$ cat src/rtl/mac_pkg.sv
// rtl/mac_pkg.sv - shared MAC vector geometry and sequencer state encoding
package mac_pkg;

  localparam int LANES   = 16;
  localparam int LANE_W  = 8;
  localparam int VEC_W   = LANES * LANE_W;
  localparam int SUM_W   = 20;
  localparam int MAC_LAT = 3;

  typedef enum logic [1:0] {
    IDLE,
    ISSUE,
    DRAIN,
    DONE
  } seq_state_t;

endpackage

$ cat src/rtl/mac_chunk_sequencer_if.sv
// rtl/mac_chunk_sequencer_if.sv - memory read, MAC feed and result handshake bundle
interface mac_chunk_sequencer_if
  import mac_pkg::*;
#(
  parameter int ADDR_W = 10,
  parameter int ACC_W  = 26
);

  logic              mem_en;
  logic [ADDR_W-1:0] pix_addr;
  logic [ADDR_W-1:0] wgt_addr;
  logic [VEC_W-1:0]  pix_data;
  logic [VEC_W-1:0]  wgt_data;
  logic [VEC_W-1:0]  mac_pixels;
  logic [VEC_W-1:0]  mac_weights;
  logic [SUM_W-1:0]  mac_sum;
  logic [ACC_W-1:0]  result;
  logic              result_valid;
  logic              result_ready;

  modport master (
    output mem_en, pix_addr, wgt_addr, mac_pixels, mac_weights, result, result_valid,
    input  pix_data, wgt_data, mac_sum, result_ready
  );

  modport slave (
    input  mem_en, pix_addr, wgt_addr, mac_pixels, mac_weights, result, result_valid,
    output pix_data, wgt_data, mac_sum, result_ready
  );

endinterface

$ cat src/rtl/mac_valid_pipe.sv
// rtl/mac_valid_pipe.sv - 1-bit valid shift register with sync clear, tail and occupancy flags
module mac_valid_pipe #(
  parameter int DEPTH = 4
) (
  input  logic             clk,
  input  logic             resetn,
  input  logic             din,
  output logic [DEPTH-1:0] stages,
  output logic             tail,
  output logic             any
);

  logic [DEPTH-1:0] q;

  always_ff @(posedge clk) begin
    if (!resetn) begin
      q <= '0;
    end else begin
      q <= {q[DEPTH-2:0], din};
    end
  end

  assign stages = q;
  assign tail   = q[DEPTH-1];
  assign any    = |q;

endmodule

$ cat src/rtl/mac_chunk_sequencer.sv
// rtl/mac_chunk_sequencer.sv - streams NUM_CHUNKS memory word pairs into the MAC and accumulates one neuron
module mac_chunk_sequencer
  import mac_pkg::*;
#(
  parameter int NUM_CHUNKS = 49,
  parameter int ADDR_W     = 10,
  parameter int MEM_LAT    = 1,
  parameter int MAC_LAT    = mac_pkg::MAC_LAT,
  parameter int ACC_W      = 26
) (
  input  logic              clk,
  input  logic              resetn,
  input  logic              start,
  input  logic [ADDR_W-1:0] pix_base,
  input  logic [ADDR_W-1:0] wgt_base,
  output logic              busy,
  mac_chunk_sequencer_if.master bus
);

  localparam int PIPE_D = MEM_LAT + MAC_LAT;
  localparam int CNT_W  = (NUM_CHUNKS > 1) ? $clog2(NUM_CHUNKS) : 1;
  localparam logic [CNT_W-1:0] LAST = CNT_W'(NUM_CHUNKS - 1);

  seq_state_t        state;
  logic [CNT_W-1:0]  cnt;
  logic [ACC_W-1:0]  acc;
  logic [PIPE_D-1:0] stages;
  logic              tail;
  logic              any;
  logic              data_valid;

  mac_valid_pipe #(.DEPTH(PIPE_D)) u_valid_pipe (
    .clk    (clk),
    .resetn (resetn),
    .din    (bus.mem_en),
    .stages (stages),
    .tail   (tail),
    .any    (any)
  );

  // Memory data is live exactly MEM_LAT cycles after its read enable.
  assign data_valid      = stages[MEM_LAT-1];
  assign bus.mac_pixels  = data_valid ? bus.pix_data : '0;
  assign bus.mac_weights = data_valid ? bus.wgt_data : '0;

  always_ff @(posedge clk) begin
    if (!resetn) begin
      state            <= IDLE;
      busy             <= 1'b0;
      bus.mem_en       <= 1'b0;
      bus.pix_addr     <= '0;
      bus.wgt_addr     <= '0;
      cnt              <= '0;
      acc              <= '0;
      bus.result       <= '0;
      bus.result_valid <= 1'b0;
    end else begin
      if (tail) begin
        acc <= acc + ACC_W'(bus.mac_sum);
      end
      case (state)
        IDLE: begin
          if (start) begin
            state        <= ISSUE;
            busy         <= 1'b1;
            bus.mem_en   <= 1'b1;
            bus.pix_addr <= pix_base;
            bus.wgt_addr <= wgt_base;
            cnt          <= '0;
            acc          <= '0;
          end
        end
        ISSUE: begin
          if (cnt == LAST) begin
            bus.mem_en <= 1'b0;
            state      <= DRAIN;
          end else begin
            cnt          <= cnt + CNT_W'(1);
            bus.pix_addr <= bus.pix_addr + ADDR_W'(1);
            bus.wgt_addr <= bus.wgt_addr + ADDR_W'(1);
          end
        end
        DRAIN: begin
          // The last tail bit has already been folded into acc once the pipe reads empty.
          if (!any) begin
            bus.result       <= acc;
            bus.result_valid <= 1'b1;
            state            <= DONE;
          end
        end
        DONE: begin
          if (bus.result_ready) begin
            bus.result_valid <= 1'b0;
            busy             <= 1'b0;
            state            <= IDLE;
          end
        end
        default: state <= IDLE;
      endcase
    end
  end

endmodule

$ cat src/flat_wrapper.sv
// flat-port wrapper written by rule: the top's interface ports become plain ports
module mac_chunk_sequencer_flat import mac_pkg::*;
#(
  parameter int NUM_CHUNKS = 49,
  parameter int ADDR_W     = 10,
  parameter int MEM_LAT    = 1,
  parameter int MAC_LAT    = mac_pkg::MAC_LAT,
  parameter int ACC_W      = 26
)
  (clk, resetn, start, pix_base, wgt_base, busy, bus_mem_en, bus_pix_addr, bus_wgt_addr, bus_mac_pixels, bus_mac_weights, bus_result, bus_result_valid, bus_pix_data, bus_wgt_data, bus_mac_sum, bus_result_ready);
  mac_chunk_sequencer_if #(.ADDR_W(ADDR_W), .ACC_W(ACC_W)) bus_i ();
  input  logic clk;
  input  logic resetn;
  input  logic start;
  input  logic [ADDR_W-1:0] pix_base;
  input  logic [ADDR_W-1:0] wgt_base;
  output logic busy;
  output wire logic [$bits(bus_i.mem_en)-1:0] bus_mem_en;
  output wire logic [$bits(bus_i.pix_addr)-1:0] bus_pix_addr;
  output wire logic [$bits(bus_i.wgt_addr)-1:0] bus_wgt_addr;
  output wire logic [$bits(bus_i.mac_pixels)-1:0] bus_mac_pixels;
  output wire logic [$bits(bus_i.mac_weights)-1:0] bus_mac_weights;
  output wire logic [$bits(bus_i.result)-1:0] bus_result;
  output wire logic [$bits(bus_i.result_valid)-1:0] bus_result_valid;
  input wire logic [$bits(bus_i.pix_data)-1:0] bus_pix_data;
  input wire logic [$bits(bus_i.wgt_data)-1:0] bus_wgt_data;
  input wire logic [$bits(bus_i.mac_sum)-1:0] bus_mac_sum;
  input wire logic [$bits(bus_i.result_ready)-1:0] bus_result_ready;
  assign bus_mem_en = bus_i.mem_en;
  assign bus_pix_addr = bus_i.pix_addr;
  assign bus_wgt_addr = bus_i.wgt_addr;
  assign bus_mac_pixels = bus_i.mac_pixels;
  assign bus_mac_weights = bus_i.mac_weights;
  assign bus_result = bus_i.result;
  assign bus_result_valid = bus_i.result_valid;
  assign bus_i.pix_data = bus_pix_data;
  assign bus_i.wgt_data = bus_wgt_data;
  assign bus_i.mac_sum = bus_mac_sum;
  assign bus_i.result_ready = bus_result_ready;
  mac_chunk_sequencer #(.NUM_CHUNKS(NUM_CHUNKS), .ADDR_W(ADDR_W), .MEM_LAT(MEM_LAT), .MAC_LAT(MAC_LAT), .ACC_W(ACC_W)) u_core (.clk(clk), .resetn(resetn), .start(start), .pix_base(pix_base), .wgt_base(wgt_base), .busy(busy), .bus(bus_i));
endmodule
$ cat config.mk
export PLATFORM = asap7
export DESIGN_NAME = mac_chunk_sequencer_flat
export DESIGN_NICKNAME = d
export VERILOG_FILES = /design/src/rtl/mac_pkg.sv /design/src/rtl/mac_chunk_sequencer_if.sv /design/src/rtl/mac_valid_pipe.sv /design/src/rtl/mac_chunk_sequencer.sv /design/src/flat_wrapper.sv
export SDC_FILE = /design/constraint.sdc
export NUM_CORES = 1
export LEC_CHECK = 0
export ABC_AREA = 1
export ABC_CLOCK_PERIOD_IN_PS = 365
export BUFFER_PORTS_ARGS = -buffer_cell BUFx2_ASAP7_75t_R
export CAP_MARGIN = 10
export CORE_AREA = 1 1 19.5 19.7
export CORNER = BC
export DETAILED_ROUTE_END_ITERATION = 10
export DIE_AREA = 0 0 20.5 20.7
export MAX_ROUTING_LAYER = M5
export PLACE_DENSITY = 0.76
export SLEW_MARGIN = 15
export SYNTH_ARGS = -nofsm -noshare
export SYNTH_HDL_FRONTEND = slang
export SYNTH_SLANG_ARGS = --single-unit
export TNS_END_PERCENT = 1
$ cat constraint.sdc
# times in ps, capacitances in fF
create_clock -name clk -period 365 [get_ports clk]
set_input_delay 73 -clock clk [delete_from_list [all_inputs] [get_ports clk]]
set_output_delay 73 -clock clk [all_outputs]
set_load 2 [all_outputs]
$ cat asap7_excerpts/config.mk
# From asap7/config.mk (excerpt)
# The design's config.mk overrides what is set with ?=.
export DONT_USE_CELLS          = *x1p*_ASAP7* *xp*_ASAP7*
export DONT_USE_CELLS          += SDF* ICG*
export PLACE_DENSITY ?= 0.60
export MIN_ROUTING_LAYER       ?= M2
export MIN_CLK_ROUTING_LAYER   ?= M4
export MAX_ROUTING_LAYER       ?= M7
$ cat asap7_excerpts/tech.lef
# From asap7/lef/asap7_tech_1x_201209.lef (excerpt)
LAYER M2
  TYPE ROUTING ;
  DIRECTION HORIZONTAL ;
  WIDTH 0.018 ;
  PITCH 0.045 0.036 ;
END M2
LAYER M3
  TYPE ROUTING ;
  DIRECTION VERTICAL ;
  PITCH 0.036 ;
  WIDTH 0.018 ;
END M3
LAYER M4
  TYPE ROUTING ;
  DIRECTION HORIZONTAL ;
  PITCH 0.048 ;
  WIDTH 0.024 ;
END M4
LAYER M5
  TYPE ROUTING ;
  DIRECTION VERTICAL ;
  PITCH 0.048 ;
  WIDTH 0.024 ;
END M5
LAYER M6
  TYPE ROUTING ;
  DIRECTION HORIZONTAL ;
  PITCH 0.064 ;
  WIDTH 0.032 ;
END M6
LAYER M7
  TYPE ROUTING ;
  DIRECTION VERTICAL ;
  PITCH 0.064 ;
  WIDTH 0.032 ;
  TYPE ROUTING ;
  DIRECTION VERTICAL ;
END M7
# From asap7/lef/asap7sc7p5t_28_R_1x_220121a.lef (excerpt)
SITE asap7sc7p5t
  CLASS CORE ;
  SIZE 0.054 BY 0.270 ;
END asap7sc7p5t
$ cat asap7_excerpts/setRC.tcl
# From asap7/setRC.tcl (excerpt)
# Resistance in kohm and capacitance in fF, per um of wire. Final timing uses extracted values instead.
set_layer_rc -layer M2 -resistance 4.62311E-02 -capacitance 1.84542E-01
set_layer_rc -layer M3 -resistance 3.63251E-02 -capacitance 1.53955E-01
set_layer_rc -layer M4 -resistance 2.03083E-02 -capacitance 1.89434E-01
set_layer_rc -layer M5 -resistance 1.93005E-02 -capacitance 1.71593E-01
set_layer_rc -layer M6 -resistance 1.18619E-02 -capacitance 1.76146E-01
set_layer_rc -layer M7 -resistance 1.25311E-02 -capacitance 1.47030E-01
set_wire_rc -signal -resistance 3.23151E-02 -capacitance 1.73323E-01
set_wire_rc -clock -resistance 5.13971E-02 -capacitance 1.44549E-01
$ cat asap7_excerpts/cells.lib
/* Parts of the Liberty data used for synthesis and timing (excerpt, values as in the source). It
   holds, for a selection of cell families, the type with the most total area after synthesis (run
   1). It also covers part of the worst setup path after layout (run 1). Delay tables are given for
   some arcs of that path. Units and nominal conditions, the same in each file, are given once.
   Other cells, attributes and tables are omitted. */
/* asap7/lib/NLDM/asap7sc7p5t_INVBUF_RVT_FF_nldm_220122.lib.gz */
library (asap7sc7p5t_INVBUF_RVT_FF_nldm_211120) {
  delay_model : table_lookup;
  capacitive_load_unit (1,ff);
  leakage_power_unit : "1pW";
  time_unit : "1ps";
  voltage_unit : "1V";
  nom_temperature : 0;
  nom_voltage : 0.77;
  operating_conditions (PVT_0P77V_0C) {
    process : 1;
    temperature : 0;
    voltage : 0.77;
  }
  lu_table_template (delay_template_7x7_x1) {
    variable_1 : input_net_transition;
    variable_2 : total_output_net_capacitance;
  }
  cell (BUFx3_ASAP7_75t_R) {
    area : 0.08748;
    pin (Y) {
      direction : output;
      function : "A";
      timing () {
        related_pin : "A";
        timing_sense : positive_unate;
        timing_type : combinational;
        cell_fall (delay_template_7x7_x1) {
          index_1 ("5, 10, 20, 40, 80, 160, 320");
          index_2 ("1.44, 2.88, 5.76, 11.52, 23.04, 46.08, 92.16");
          values ( \
            "12.1753, 13.7857, 16.5021, 21.2998, 30.376, 48.2728, 83.9723", \
            "13.7892, 15.4008, 18.1104, 22.91, 31.9999, 49.9048, 85.5989", \
            "16.8735, 18.4813, 21.196, 26.0084, 35.091, 52.977, 88.6855", \
            "21.4569, 23.1935, 26.0286, 30.9357, 40.0614, 57.9568, 93.6266", \
            "27.9178, 29.7985, 32.795, 37.8172, 47.0131, 64.9496, 100.498", \
            "36.7644, 38.8452, 42.1467, 47.4446, 56.6964, 74.5096, 110.114", \
            "49.6091, 51.953, 55.6697, 61.3955, 71.0156, 88.8578, 124.479" \
          );
        }
      }
    }
    pin (A) {
      direction : input;
      capacitance : 0.693513;
    }
  }
  cell (INVx3_ASAP7_75t_R) {
    area : 0.0729;
    pin (Y) {
      direction : output;
      function : "!A";
      timing () {
        related_pin : "A";
        timing_sense : negative_unate;
        timing_type : combinational;
        cell_fall (delay_template_7x7_x1) {
          index_1 ("5, 10, 20, 40, 80, 160, 320");
          index_2 ("1.44, 2.88, 5.76, 11.52, 23.04, 46.08, 92.16");
          values ( \
            "3.94595, 5.15738, 7.41293, 11.901, 20.8236, 38.685, 74.3975", \
            "4.88319, 6.47355, 8.99894, 13.435, 22.4194, 40.3153, 75.9561", \
            "6.05869, 8.23703, 11.5694, 16.7122, 25.6521, 43.4184, 79.0566", \
            "7.5174, 10.3766, 14.8628, 21.7159, 32.1808, 49.7489, 85.6011", \
            "9.16174, 12.9761, 18.9832, 28.1473, 41.9186, 62.8259, 98.5197", \
            "10.7417, 15.8353, 23.78, 36.1412, 54.7289, 82.2742, 124.39", \
            "11.5176, 18.3699, 29.0326, 45.4385, 70.5542, 107.662, 162.674" \
          );
        }
      }
    }
    pin (A) {
      direction : input;
      capacitance : 1.95945;
    }
  }
}
/* asap7/lib/NLDM/asap7sc7p5t_OA_RVT_FF_nldm_211120.lib.gz */
library (asap7sc7p5t_OA_RVT_FF_nldm_211120) {
  cell (OA21x2_ASAP7_75t_R) {
    area : 0.10206;
    leakage_power () {
      value : 118.393;
    }
    pin (Y) {
      direction : output;
      function : "(A1 * B) + (A2 * B)";
    }
    pin (A1) {
      direction : input;
      capacitance : 0.618357;
    }
    pin (A2) {
      direction : input;
      capacitance : 0.64849;
    }
    pin (B) {
      direction : input;
      capacitance : 0.636321;
    }
  }
}
/* asap7/lib/NLDM/asap7sc7p5t_SIMPLE_RVT_FF_nldm_211120.lib.gz */
library (asap7sc7p5t_SIMPLE_RVT_FF_nldm_250407) {
  cell (AND2x2_ASAP7_75t_R) {
    area : 0.08748;
    cell_leakage_power : 91.3895;
    leakage_power () {
      value : 91.3895;
    }
    pin (Y) {
      direction : output;
      function : "(A * B)";
    }
    pin (A) {
      direction : input;
      capacitance : 0.565527;
    }
    pin (B) {
      direction : input;
      capacitance : 0.577011;
    }
  }
}
/* asap7/lib/NLDM/asap7sc7p5t_SEQ_RVT_FF_nldm_220123.lib */
library (asap7sc7p5t_SEQ_RVT_FF_nldm_220123) {
  cell (DFFHQNx1_ASAP7_75t_R) {
    area : 0.2916;
    leakage_power () {
      value : 150.698;
    }
    pin (QN) {
      direction : output;
      function : "IQN";
    }
    pin (CLK) {
      direction : input;
      capacitance : 0.52201;
    }
    pin (D) {
      direction : input;
      capacitance : 0.62135;
    }
    ff (IQN,IQNN) {
      clocked_on : "CLK";
      next_state : "!D";
    }
  }
}
* The excerpt's cells in the synthesized netlist (run 1)
Instances and area:
- DFFHQNx1 | count 87, area 25.369 µm²
- AND2x2 | count 279, area 24.407 µm²
- OA21x2 | count 77, area 7.859 µm²
- BUFx3 | count 1, area 0.087 µm²
- INVx3 | count 1, area 0.073 µm²
- types not in the excerpt (33) | count 592, area 54.383 µm²
- total | count 1037, area 112.179 µm²

* Cell delays on the worst setup path of the routed design (run 1)
With extracted wires. A load is pins plus wire; the timer also models wire resistance, so a delay can differ from the table's value at that load.
Start of the path: kind reg2out, clock arrival at the launching flip-flop 49.8 ps
Arc by arc:
- DFFHQNx1 | pins CLK to QN, transitions rise to rise, wire delay to the input 0.0 ps, input slew 21.3 ps, fanout 3, load capacitance 3.83 fF, cell delay 49.8 ps
- INVx3 | pins A to Y, transitions rise to fall, wire delay to the input 0.2 ps, input slew 32.0 ps, fanout 42, load capacitance 30.32 fF, cell delay 29.7 ps
- BUFx3 | pins A to Y, transitions fall to fall, wire delay to the input 8.3 ps, input slew 66.1 ps, fanout 74, load capacitance 51.96 fF, cell delay 50.1 ps
- AND2x2 | pins A to Y, transitions fall to fall, wire delay to the input 39.0 ps, input slew 151.9 ps, fanout 1, load capacitance 0.93 fF, cell delay 41.2 ps
- BUFx2 | pins A to Y, transitions fall to fall, wire delay to the input 0.1 ps, input slew 10.4 ps, fanout 1, load capacitance 2.23 fF, cell delay 16.3 ps
At the end point: arrival time 284.7 ps, required time 292.0 ps, setup slack 7.3 ps

==> metrics.md, run 1 <==
| Metric | Value |
|---|---|
| Top_reg_cell synth | DFFHQNx1 |
| CP cell instances | INVx3 -> BUFx3 -> AND2x2 -> BUFx2 |
| DR vias | about 12000 |
| Post-synth top cells | AND2x2, INVx1, DFFHQNx1 |
| Final instance area | roughly 160 µm² |
| Avg Synthesized Cell Area | about 0.11 µm² |
| Critical Path End Type | output port |
| Synth area leaders | DFFHQNx1, AND2x2, OA21x2 |
| CTS buffer count | 9 |
| Largest net degree at the start of global routing | 94 |
| Fraction of layout cells with a size suffix above 1 | 0.657 |
| H-tree depth | 3 |
| Critical path's slowest cell | BUFx3 |
| 1st-iter DRT viols | approximately 170 |
| Critical path launch point | u_core.u_valid_pipe.stages[0] |
| Syn_nets | 1338 |
| Vias in the first global route | between 10000 and 15000 |
| Total global-route track usage | 0.198 |
| Max Clock Freq | between 2000 and 3000 MHz |
| Antenna Cells | 0 |
| Yosys top cell by area | DFFHQNx1 |
| Setup Skew | 3.80 ps |
| Worst reg-to-reg setup slack | 89 ps |
| Cells after Synth | 1037 |
| Die Wd | ~21 µm |
| Worst hold path class | reg2reg |
| Via density per instance | between 6 and 7 |
| Buffer depth of the longest clock path | 2 |
| Post-Route WL | ~5500 µm |
| CP max FO | 74 |
| Final setup fails | 0 |
| Height of the die | roughly 21 µm |
| GRT overflow | 0 |
| Slew headroom | 0.457 |
| Outcome | finished, final reports clean |
| Worst r2r src | u_core.state[0] |
| Post-synth top area share | 0.226 |
| Fin worst setup slack | approximately 7.3 ps |
| Pwr Total | 1.45 mW |
| RSZ-0062 raised after global routing | false |
| Final slew viol count | 0 |
| Dpl cells | 1731 |
| Startpoint types | flop |
| Area of the die | between 400 and 500 µm² |
| Seq cells post-synth | 87 |
| Sw power | roughly 0.54 mW |
| Power Dens Cells | 9150 mW/mm² |
| Worst VDD drop | a little over 3 mV |
| Hold buffer count at cts | 0 |
| Max stage delay on crit path | 50 ps |
| HPWL Detailed | about 5000 µm |
| Max Cap Viol | 0 |
| Hold Fails Final Rpt | 0 |
| Min-delay src | u_core.bus.result[22] |
| Clock power share | 0.194 |
| Worst EP required | around 300 ps |
| Final nets | 1907 |
| Cell Int Power | 0.916 mW |
| Area of placed instances | around 160 µm² |
| Cell Rows | 68 |
| Synthesis-to-finish area growth | 41.6% |
| Core Box Area | around 340 µm² |
| Post-synth ARST share | 0 |
| Clk sinks | 87 |
| Setup WS pre-CTS | slightly above 80 ps |
| Setup TNS Final | 0 ps |
| Final Core Density | 0.468 |
| Initial Util | 0.331 |
| Distinct cells, synth | 38 |
| YS warnings | 1 |
| Worst-path clk slew | 21 ps |
| DRT antenna net count | 0 |
| Worst-Skew Late Latency | a little over 50 ps |
| Fin Hold WS | roughly 36 ps |
| PortBufs | a little over 600 |
| Drt drc | 0 |
| TritonCTS clock tree | done |
| Sequential element share of the synthesized area | 0.226 |
| First-pass GRT wire length | roughly 7400 µm |
| Worst-margin pin slew | approximately 170 ps |
| Count leader, synth | AND2x2 |
| Leak Pwr | approximately 110 nW |
| Root buf cell | BUFx4 |
| Crit path arrival time | ~280 ps |
| RePlAce Congestion | roughly 0.79 |
| TritonRoute pass-1 iters | 4 |
| Critical path class | reg2out |
| Fin crit share | 0.980 |
| Setup bufs post-CTS | 0 |
| Fillers | approximately 1800 |
| Mapped Area | 112 µm² |
| Gate power share | 0.486 |
| Fin cells | between 1500 and 2000 |
| Sequential power share | 0.320 |
| Tmin final | around 360 ps |
| Post_cts resized | 0 |
| Switching portion of total power | 0.370 |
| Wire per inst | 3.17 µm |
| I/O pin total | 605 |
==> cells by family after synthesis <==
kind of cell,after synthesis,share of synthesized area
adders and majority gates,2,0.00299
xor gates and xnor gates,37,0.0546
buffers and inverters,190,0.0938
AOI/OAI and AO/OA,251,0.245
and+or+nand+nor,470,0.378
DFF,87,0.226
==> layout by cell type, fill, tap and decap left out, types with 2 or more instances in the layout <==
cell type and n:
OA211x2 9, BUFx4 9, NOR2x1 66, XOR2x2 17, AOI21x1 63, XNOR2x1 9
XNOR2x2 7, BUFx12 2, INVx3 3, DFFHQNx1 87, OR2x2 6, NAND3x1 2
INVx1 120, AOI211x1 5, AND3x1 17, BUFx3 8, XOR2x1 4, AO21x1 47
NAND2x2 13, NAND2x1 78, AOI221x1 3, BUFx2 605, INVx2 13, NOR2x2 4
AOI22x1 2, OAI21x1 40, OA21x2 77, AND2x2 279, AO32x1 3
==> registers in the layout, indices dropped and copies added, names as in the netlist <==
| signal | count |
|---|---|
| u_core.bus.result | 26 |
| u_core.u_valid_pipe.stages | 4 |
| u_core.bus.pix_addr | 10 |
| u_core.bus.wgt_addr | 10 |
| u_core.bus.result_valid | 1 |
| u_core.busy | 1 |
| u_core.state | 2 |
| u_core.bus.mem_en | 1 |
| u_core.acc | 26 |
| u_core.cnt | 6 |
==> power by group through the flow <==
stage | combinational, mW | sequential (mW) | clock (mW)
floorplan | 0.472 | 0.474 | 0
global placement | 0.696 | 0.480 | 0
detailed placement | 0.701 | 0.480 | 0
CTS | 0.702 | 0.466 | 0.281
global route | 0.731 | 0.468 | 0.292
finish | 0.706 | 0.466 | 0.282
==> critical path: cells and delay by family, from the launching register on <==
family                 cells  cell delay (ps)
DFF                        1               50
and+or+nand+nor            1               41
buffers and inverters      3               96
==> routing by layer <==
metal / vias up / routed length [µm] / track usage
M3: 1168 / 1840 / 0.214
M6: 0 / 0 / -
M7: - / 0 / -
M4: 365 / 1320 / 0.147
M2: 5852 / 1930 / 0.333
M1: 4346 / - / -
M5: 0 / 454 / 0.0761
==> area by class of cell <==
class,count,area (µm²),area share
multi-input cells,760,76.3,0.480
repair buffers,613,44.9,0.283
flip-flops and latches,87,25.4,0.160
inverters,135,6.15,0.0387
well taps,136,3.97,0.0250
clock buffers,14,2.01,0.0127
clock inverters,2,0.190,0.00119
==> path summary, 6_finish.rpt <==
path                             to  cells after the start
max             bus_mac_weights[59]                      4
min reg2reg   u_core.bus.result[22]                      1
min           u_core.bus.result[22]                      1
max reg2reg  u_core.bus.wgt_addr[0]                      9
Note: power is estimated with default switching activity, not from simulation.
==> inputs of run 2 (changes only) <==
==> constraint.sdc (replaced) <==
# times in ps, capacitances in fF
create_clock -name clk -period 365 [get_ports clk]
set_input_delay 73 -clock clk [delete_from_list [all_inputs] [get_ports clk]]
set_output_delay 73 -clock clk [all_outputs]
set_load 5 [all_outputs]
==> metrics.md, run 2 (same netlist as run 1, synthesis figures left out) <==
| Metric | Value |
|---|---|
| Setup Skew | 4.27 ps (+0.464 ps) |
| Largest regs | u_core.acc x26, u_core.bus.result x26 |
| Synthesis-to-finish area growth | 41.4% |
| Post_cts resized | 0 (unchanged) |
| Slew headroom | 0.451 (-0.00595) |
| Root buf cell | BUFx4 |
| Largest net degree at the start of global routing | 69 (-27%) |
| Core Box Area | 339 µm² (unchanged) |
| Clk sinks | 87 (unchanged) |
| Initial Util | 0.331 (unchanged) |
| RePlAce Congestion | 0.768 (-2.3%) |
| Buffer depth of the longest clock path | 2 (unchanged) |
| HPWL Detailed | 4940 µm (-0.84%) |
| Critical path class | reg2out |
| Height of the die | 20.7 µm (unchanged) |
| Commonest non-fill, non-tap cell in the layout | BUFx2 |
| Final setup fails | 0 (unchanged) |
| Outcome | finished, final reports clean |
| Worst-path clk slew | 20 ps (-2 ps) |
| Cell Rows | 68 (unchanged) |
| Final slew viol count | 0 (unchanged) |
| TritonCTS clock tree | done |
| Setup TNS Final | 0 ps (unchanged) |
| First-pass GRT wire length | 7300 µm (-1.1%) |
| Die Wd | 20.5 µm (unchanged) |
| R2R depth | 9 (unchanged) |
| M3 routed WL | 1800 µm (-2.4%) |
| Fillers | 1797 (-0.44%) |
| Leak Pwr | 111 nW (-0.12%) |
| M4 Wirelength | 1280 µm (-3.0%) |
| M2 Routed Length | 1950 µm (+1.2%) |
| GRT overflow | 0 (unchanged) |
| Hold Fails Final Rpt | 0 (unchanged) |
| Drt drc | 0 (unchanged) |
| Final Core Density | 0.468 (-0.000516) |
| Setup bufs post-CTS | 0 (unchanged) |
| Max Cap Viol | 0 (unchanged) |
| Final nets | 1907 (unchanged) |
| Power Dens Cells | 9730 mW/mm² (+6.3%) |
| Area of the die | 424 µm² (unchanged) |
| Worst hold path class | reg2reg |
| I/O pin total | 605 (unchanged) |
| PortBufs | 604 (unchanged) |
| Fin crit share | 0.892 (-0.0876) |
| Tmin final | 326 ps (-32.0 ps) |
| H-tree depth | 3 (unchanged) |
| CP max FO | 67 (-9.5%) |
| Fraction of layout cells with a size suffix above 1 | 0.657 (about the same) |
| Worst-margin pin slew | 176 ps (+1.90 ps) |
| Worst hold stages | 1 (unchanged) |
| TritonRoute pass-1 iters | 4 (unchanged) |
| Via density per instance | 6.60 (-1.7%) |
| Max Clock Freq | 3070 MHz (+9.8%) |
| CTS buffer count | 9 (unchanged) |
| Commonest cells after routing, fill and taps aside | BUFx2, AND2x2, INVx1, DFFHQNx1, NAND2x1 |
| Critical Path End Type | output port |
| Pwr Total | 1.54 mW (+6.2%) |
| DRT antenna net count | 0 (unchanged) |
| Worst VDD drop | 3.34 mV (+10%) |
| 1st-iter DRT viols | 189 (+9.9%) |
| Post-Route WL | 5480 µm (-1.1%) |
| Worst EP required | 292 ps (about the same) |
| Worst-Skew Late Latency | 51 ps (about the same) |
| Dpl cells | 1731 (unchanged) |
| Total global-route track usage | 0.195 (-0.00270) |
| Vias in the first global route | 10700 (+0.90%) |
| Startpoint types | flop |
| Wire per inst | 3.14 µm (-1.0%) |
| RSZ-0062 raised after global routing | false |
| Hold buffer count at cts | 0 (unchanged) |
| Fin cells | 1746 (-0.057%) |
| DR vias | 11500 (-1.8%) |
| Antenna Cells | 0 (unchanged) |
| Crit path arrival time | 253 ps (-32 ps) |
-- run 2: cell count changes in the layout (fill, tap and decap cells not counted) --
cell and delta:
BUFx4f +1, BUFx3 -1, BUFx6f +1, INVx6 -1
BUFx12 -1
-- run 2: per-stage QoR --
stage	hold WS (ps)	setup WS, ps	instance area, µm²
2_1_floorplan	35.1	136	112
3_3_place_gp	36.2	93.7	157
3_5_place_dp	36.3	89.9	157
4_1_cts	36.5	45.9	159
5_1_grt	37.5	32.5	159
6_report	36.4	39.2	159
-- run 2: path summary, 6_finish.rpt --
path,from,end,slack [ps]
hold reg to reg,u_core.bus.result[22],u_core.bus.result[22],36
setup reg to reg,u_core.state[0],u_core.bus.pix_addr[0],89
hold / removal,u_core.bus.result[22],u_core.bus.result[22],36
setup / recovery,u_core.u_valid_pipe.stages[0],bus_mac_weights[75],39
-- run 2: cell type report --
cell class              instances  area (µm²)  area share
multi-input cells             760        76.3       0.481
repair buffers                613        44.9       0.283
flip-flops and latches         87        25.4       0.160
inverters                     135        6.15      0.0388
well taps                     136        3.97      0.0250
clock buffers                  14        1.90      0.0119
clock inverters                 1      0.0729    0.000459
-- run 2: layer usage --
metal	share of wire	global-route usage
M6	0	-
M7	0	-
M3	0.33	0.209
M4	0.23	0.151
M5	0.083	0.0745
M2	0.36	0.327
-- run 2: worst max-delay path, stage by stage, from the launching register on --
cell and delay (ps):
DFFHQNx1 50, INVx3 32, BUFx6f 38, AND2x2 30, BUFx2 20
-- run 2: power by group --
| part | internal, mW | total (mW) | switching, mW | leakage, nW |
|---|---|---|---|---|
| Combinational | 0.339 | 0.816 | 0.478 | 95.6 |
| Sequential | 0.432 | 0.465 | 0.0336 | 14.2 |
| Clock | 0.132 | 0.262 | 0.130 | 1.64 |
| Total | 0.902 | 1.54 | 0.642 | 111 |
==> inputs of run 3 (changes only) <==
--- a/config.mk
+++ b/config.mk
@@ -7,7 +7,7 @@
 export LEC_CHECK = 0
 export ABC_AREA = 1
 export ABC_CLOCK_PERIOD_IN_PS = 365
-export BUFFER_PORTS_ARGS = -buffer_cell BUFx2_ASAP7_75t_R
+export BUFFER_PORTS_ARGS = -buffer_cell BUFx3_ASAP7_75t_R
 export CAP_MARGIN = 10
 export CORE_AREA = 1 1 19.5 19.7
 export CORNER = BC
==> metrics.md, run 3 (same netlist as run 1, synthesis figures left out) <==
| Metric | Value |
|---|---|
| Outcome | finished, final reports clean |
| Hold Fails Final Rpt | 0 (unchanged) |
| Core Box Area | 339 µm² (unchanged) |
| Synthesis-to-finish area growth | 49.3% |
| M4 Wirelength | 1620 µm (+27%) |
| M3 routed WL | 1820 µm (+1.5%) |
| RSZ-0062 raised after global routing | false |
| Worst-margin pin slew | 169 ps (-6.27 ps) |
| GRT overflow | 0 (unchanged) |
| FF/Latch Area | 25.4 µm² (unchanged) |
| Vias in the first global route | 10900 (+1.7%) |
| Antenna Cells | 0 (unchanged) |
| PortBufs | 604 (unchanged) |
| Hold buffer count at cts | 0 (unchanged) |
| Largest net degree at the start of global routing | 92 (+33%) |
| First-pass GRT wire length | 7270 µm (-0.33%) |
| CTS buffer count | 9 (unchanged) |
| Post-Route WL | 5420 µm (-1.0%) |
| Worst VDD drop | 3.28 mV (-1.6%) |
| Buffer depth of the longest clock path | 2 (unchanged) |
| Area of the multi-input gates | 76.3 µm² (unchanged) |
| TritonCTS clock tree | done |
| Max stage delay on crit path | 51 ps (about the same) |
| Startpoint types | flop |
| WP buf/inv | 3 (unchanged) |
| Wire per inst | 3.11 µm (-0.95%) |
| Worst hold path class | reg2reg |
| Setup Skew | 3.88 ps (-0.386 ps) |
| M2 Routed Length | 1560 µm (-20%) |
| Cell Rows | 68 (unchanged) |
| Height of the die | 20.7 µm (unchanged) |
| Commonest cells after routing, fill and taps aside | BUFx3, AND2x2, INVx1, DFFHQNx1, NAND2x1 |
| Fraction of layout cells with a size suffix above 1 | 0.657 (about the same) |
| Max Cap Viol | 0 (unchanged) |
| Critical Path End Type | output port |
| CP max FO | 91 (+36%) |
| DRT antenna net count | 0 (unchanged) |
| Fin crit share | 0.897 (+0.00404) |
| TritonRoute pass-1 iters | 4 (unchanged) |
| RePlAce Congestion | 0.748 (-2.7%) |
| Via density per instance | 6.48 (-1.9%) |
| Final setup fails | 0 (unchanged) |
| Clk sinks | 87 (unchanged) |
| Crit path arrival time | 254 ps (about the same) |
| Root buf cell | BUFx4 |
| CP cell instances | INVx3 -> BUFx6f -> AND2x2 -> BUFx3 |
| Slew headroom | 0.470 (+0.0196) |
| Fillers | 1855 (+3.2%) |
| Tmin final | 327 ps (+1.48 ps) |
| Critical path's slowest cell | DFFHQNx1 |
| I/O pin total | 605 (unchanged) |
| H-tree depth | 3 (unchanged) |
| Initial Util | 0.331 (unchanged) |
| Post_cts resized | 0 (unchanged) |
| Setup TNS Final | 0 ps (unchanged) |
| HPWL Detailed | 4920 µm (-0.59%) |
| Top delay family on crit path | buffers and inverters |
| Setup bufs post-CTS | 0 (unchanged) |
| Area of the die | 424 µm² (unchanged) |
| Power Dens Cells | 9530 mW/mm² (-2.0%) |
| Top layer in use | M5 |
| Critical path class | reg2out |
| 1st-iter DRT viols | 152 (-20%) |
| Leak Pwr | 127 nW (+14%) |
| Total global-route track usage | 0.194 (-0.00128) |
| Final nets | 1905 (-0.10%) |
| Drt drc | 0 (unchanged) |
| Pwr Total | 1.60 mW (+3.4%) |
| Max Clock Freq | 3060 MHz (-0.45%) |
| Final slew viol count | 0 (unchanged) |
| Largest regs | u_core.acc x26, u_core.bus.result x26 |
| Worst EP required | 292 ps (about the same) |
| Worst-Skew Late Latency | 51 ps (about the same) |
| Die Wd | 20.5 µm (unchanged) |
| DR vias | 11300 (-1.9%) |
| Commonest non-fill, non-tap cell in the layout | BUFx3 |
| Worst-path clk slew | 23 ps (+3 ps) |
## run 3: cell count changes in the layout (fill, tap and decap cells not counted)
| cell | delta |
|---|---|
| BUFx2 | -605 |
| BUFx3 | +602 |
| BUFx4f | -2 |
| INVx5 | +2 |
| BUFx12 | -1 |
| CKINVDCx6p67 | +1 |
| INVx3 | +1 |
| INVx6 | +1 |
## run 3: path summary, 6_finish.rpt
| path | start | slack [ps] | end | cells past startpoint |
|---|---|---|---|---|
| worst min-delay path | u_core.bus.result[14] | 36 | u_core.bus.result[14] | 1 |
| worst min register to register | u_core.bus.result[14] | 36 | u_core.bus.result[14] | 1 |
| worst max register to register | u_core.state[0] | 82 | u_core.bus.wgt_addr[0] | 9 |
| worst max-delay path | u_core.u_valid_pipe.stages[0] | 38 | bus_mac_weights[126] | 4 |
## run 3: final cells by class
cell class	count	share of cell area
Inverter	135	0.0367
Timing Repair Buffer	611	0.320
Sequential cell	87	0.151
Clock buffer	10	0.00809
Multi-Input combinational cell	760	0.455
Clock inverter	6	0.00487
Tap cell	136	0.0237
## run 3: report_power, final
group / internal, mW / switching [mW] / total (mW)
Combinational: 0.403 / 0.470 / 0.873
Clock: 0.109 / 0.150 / 0.259
Sequential: 0.431 / 0.0338 / 0.465
## run 3: metrics by stage
stage                     cells  area, µm²   util  worst slack [ps]  hold WS (ps)
after floorplan            1037        112      -               136          35.1
after global placement     1729        165  0.488              93.4          36.2
after detailed placement   1729        165  0.488              89.3          36.4
after CTS                  1745        168  0.494              61.5          36.7
after global routing       1745        168  0.494              39.2          37.1
final                      1745        168  0.494              37.8          36.4
## run 3: metal layers
metal | vias up | global-route usage
M7 | - | -
M5 | 0 | 0.0695
M3 | 1070 | 0.215
M4 | 354 | 0.217
M1 | 4348 | -
M2 | 5532 | 0.258
M6 | 0 | -
## run 3: worst register-to-register path: cells and delay by family, from the launching register on
kind	cells	stage delay, ps
compound gates	2	40
buf+inv	3	83
flops	1	53
simple gates	4	101
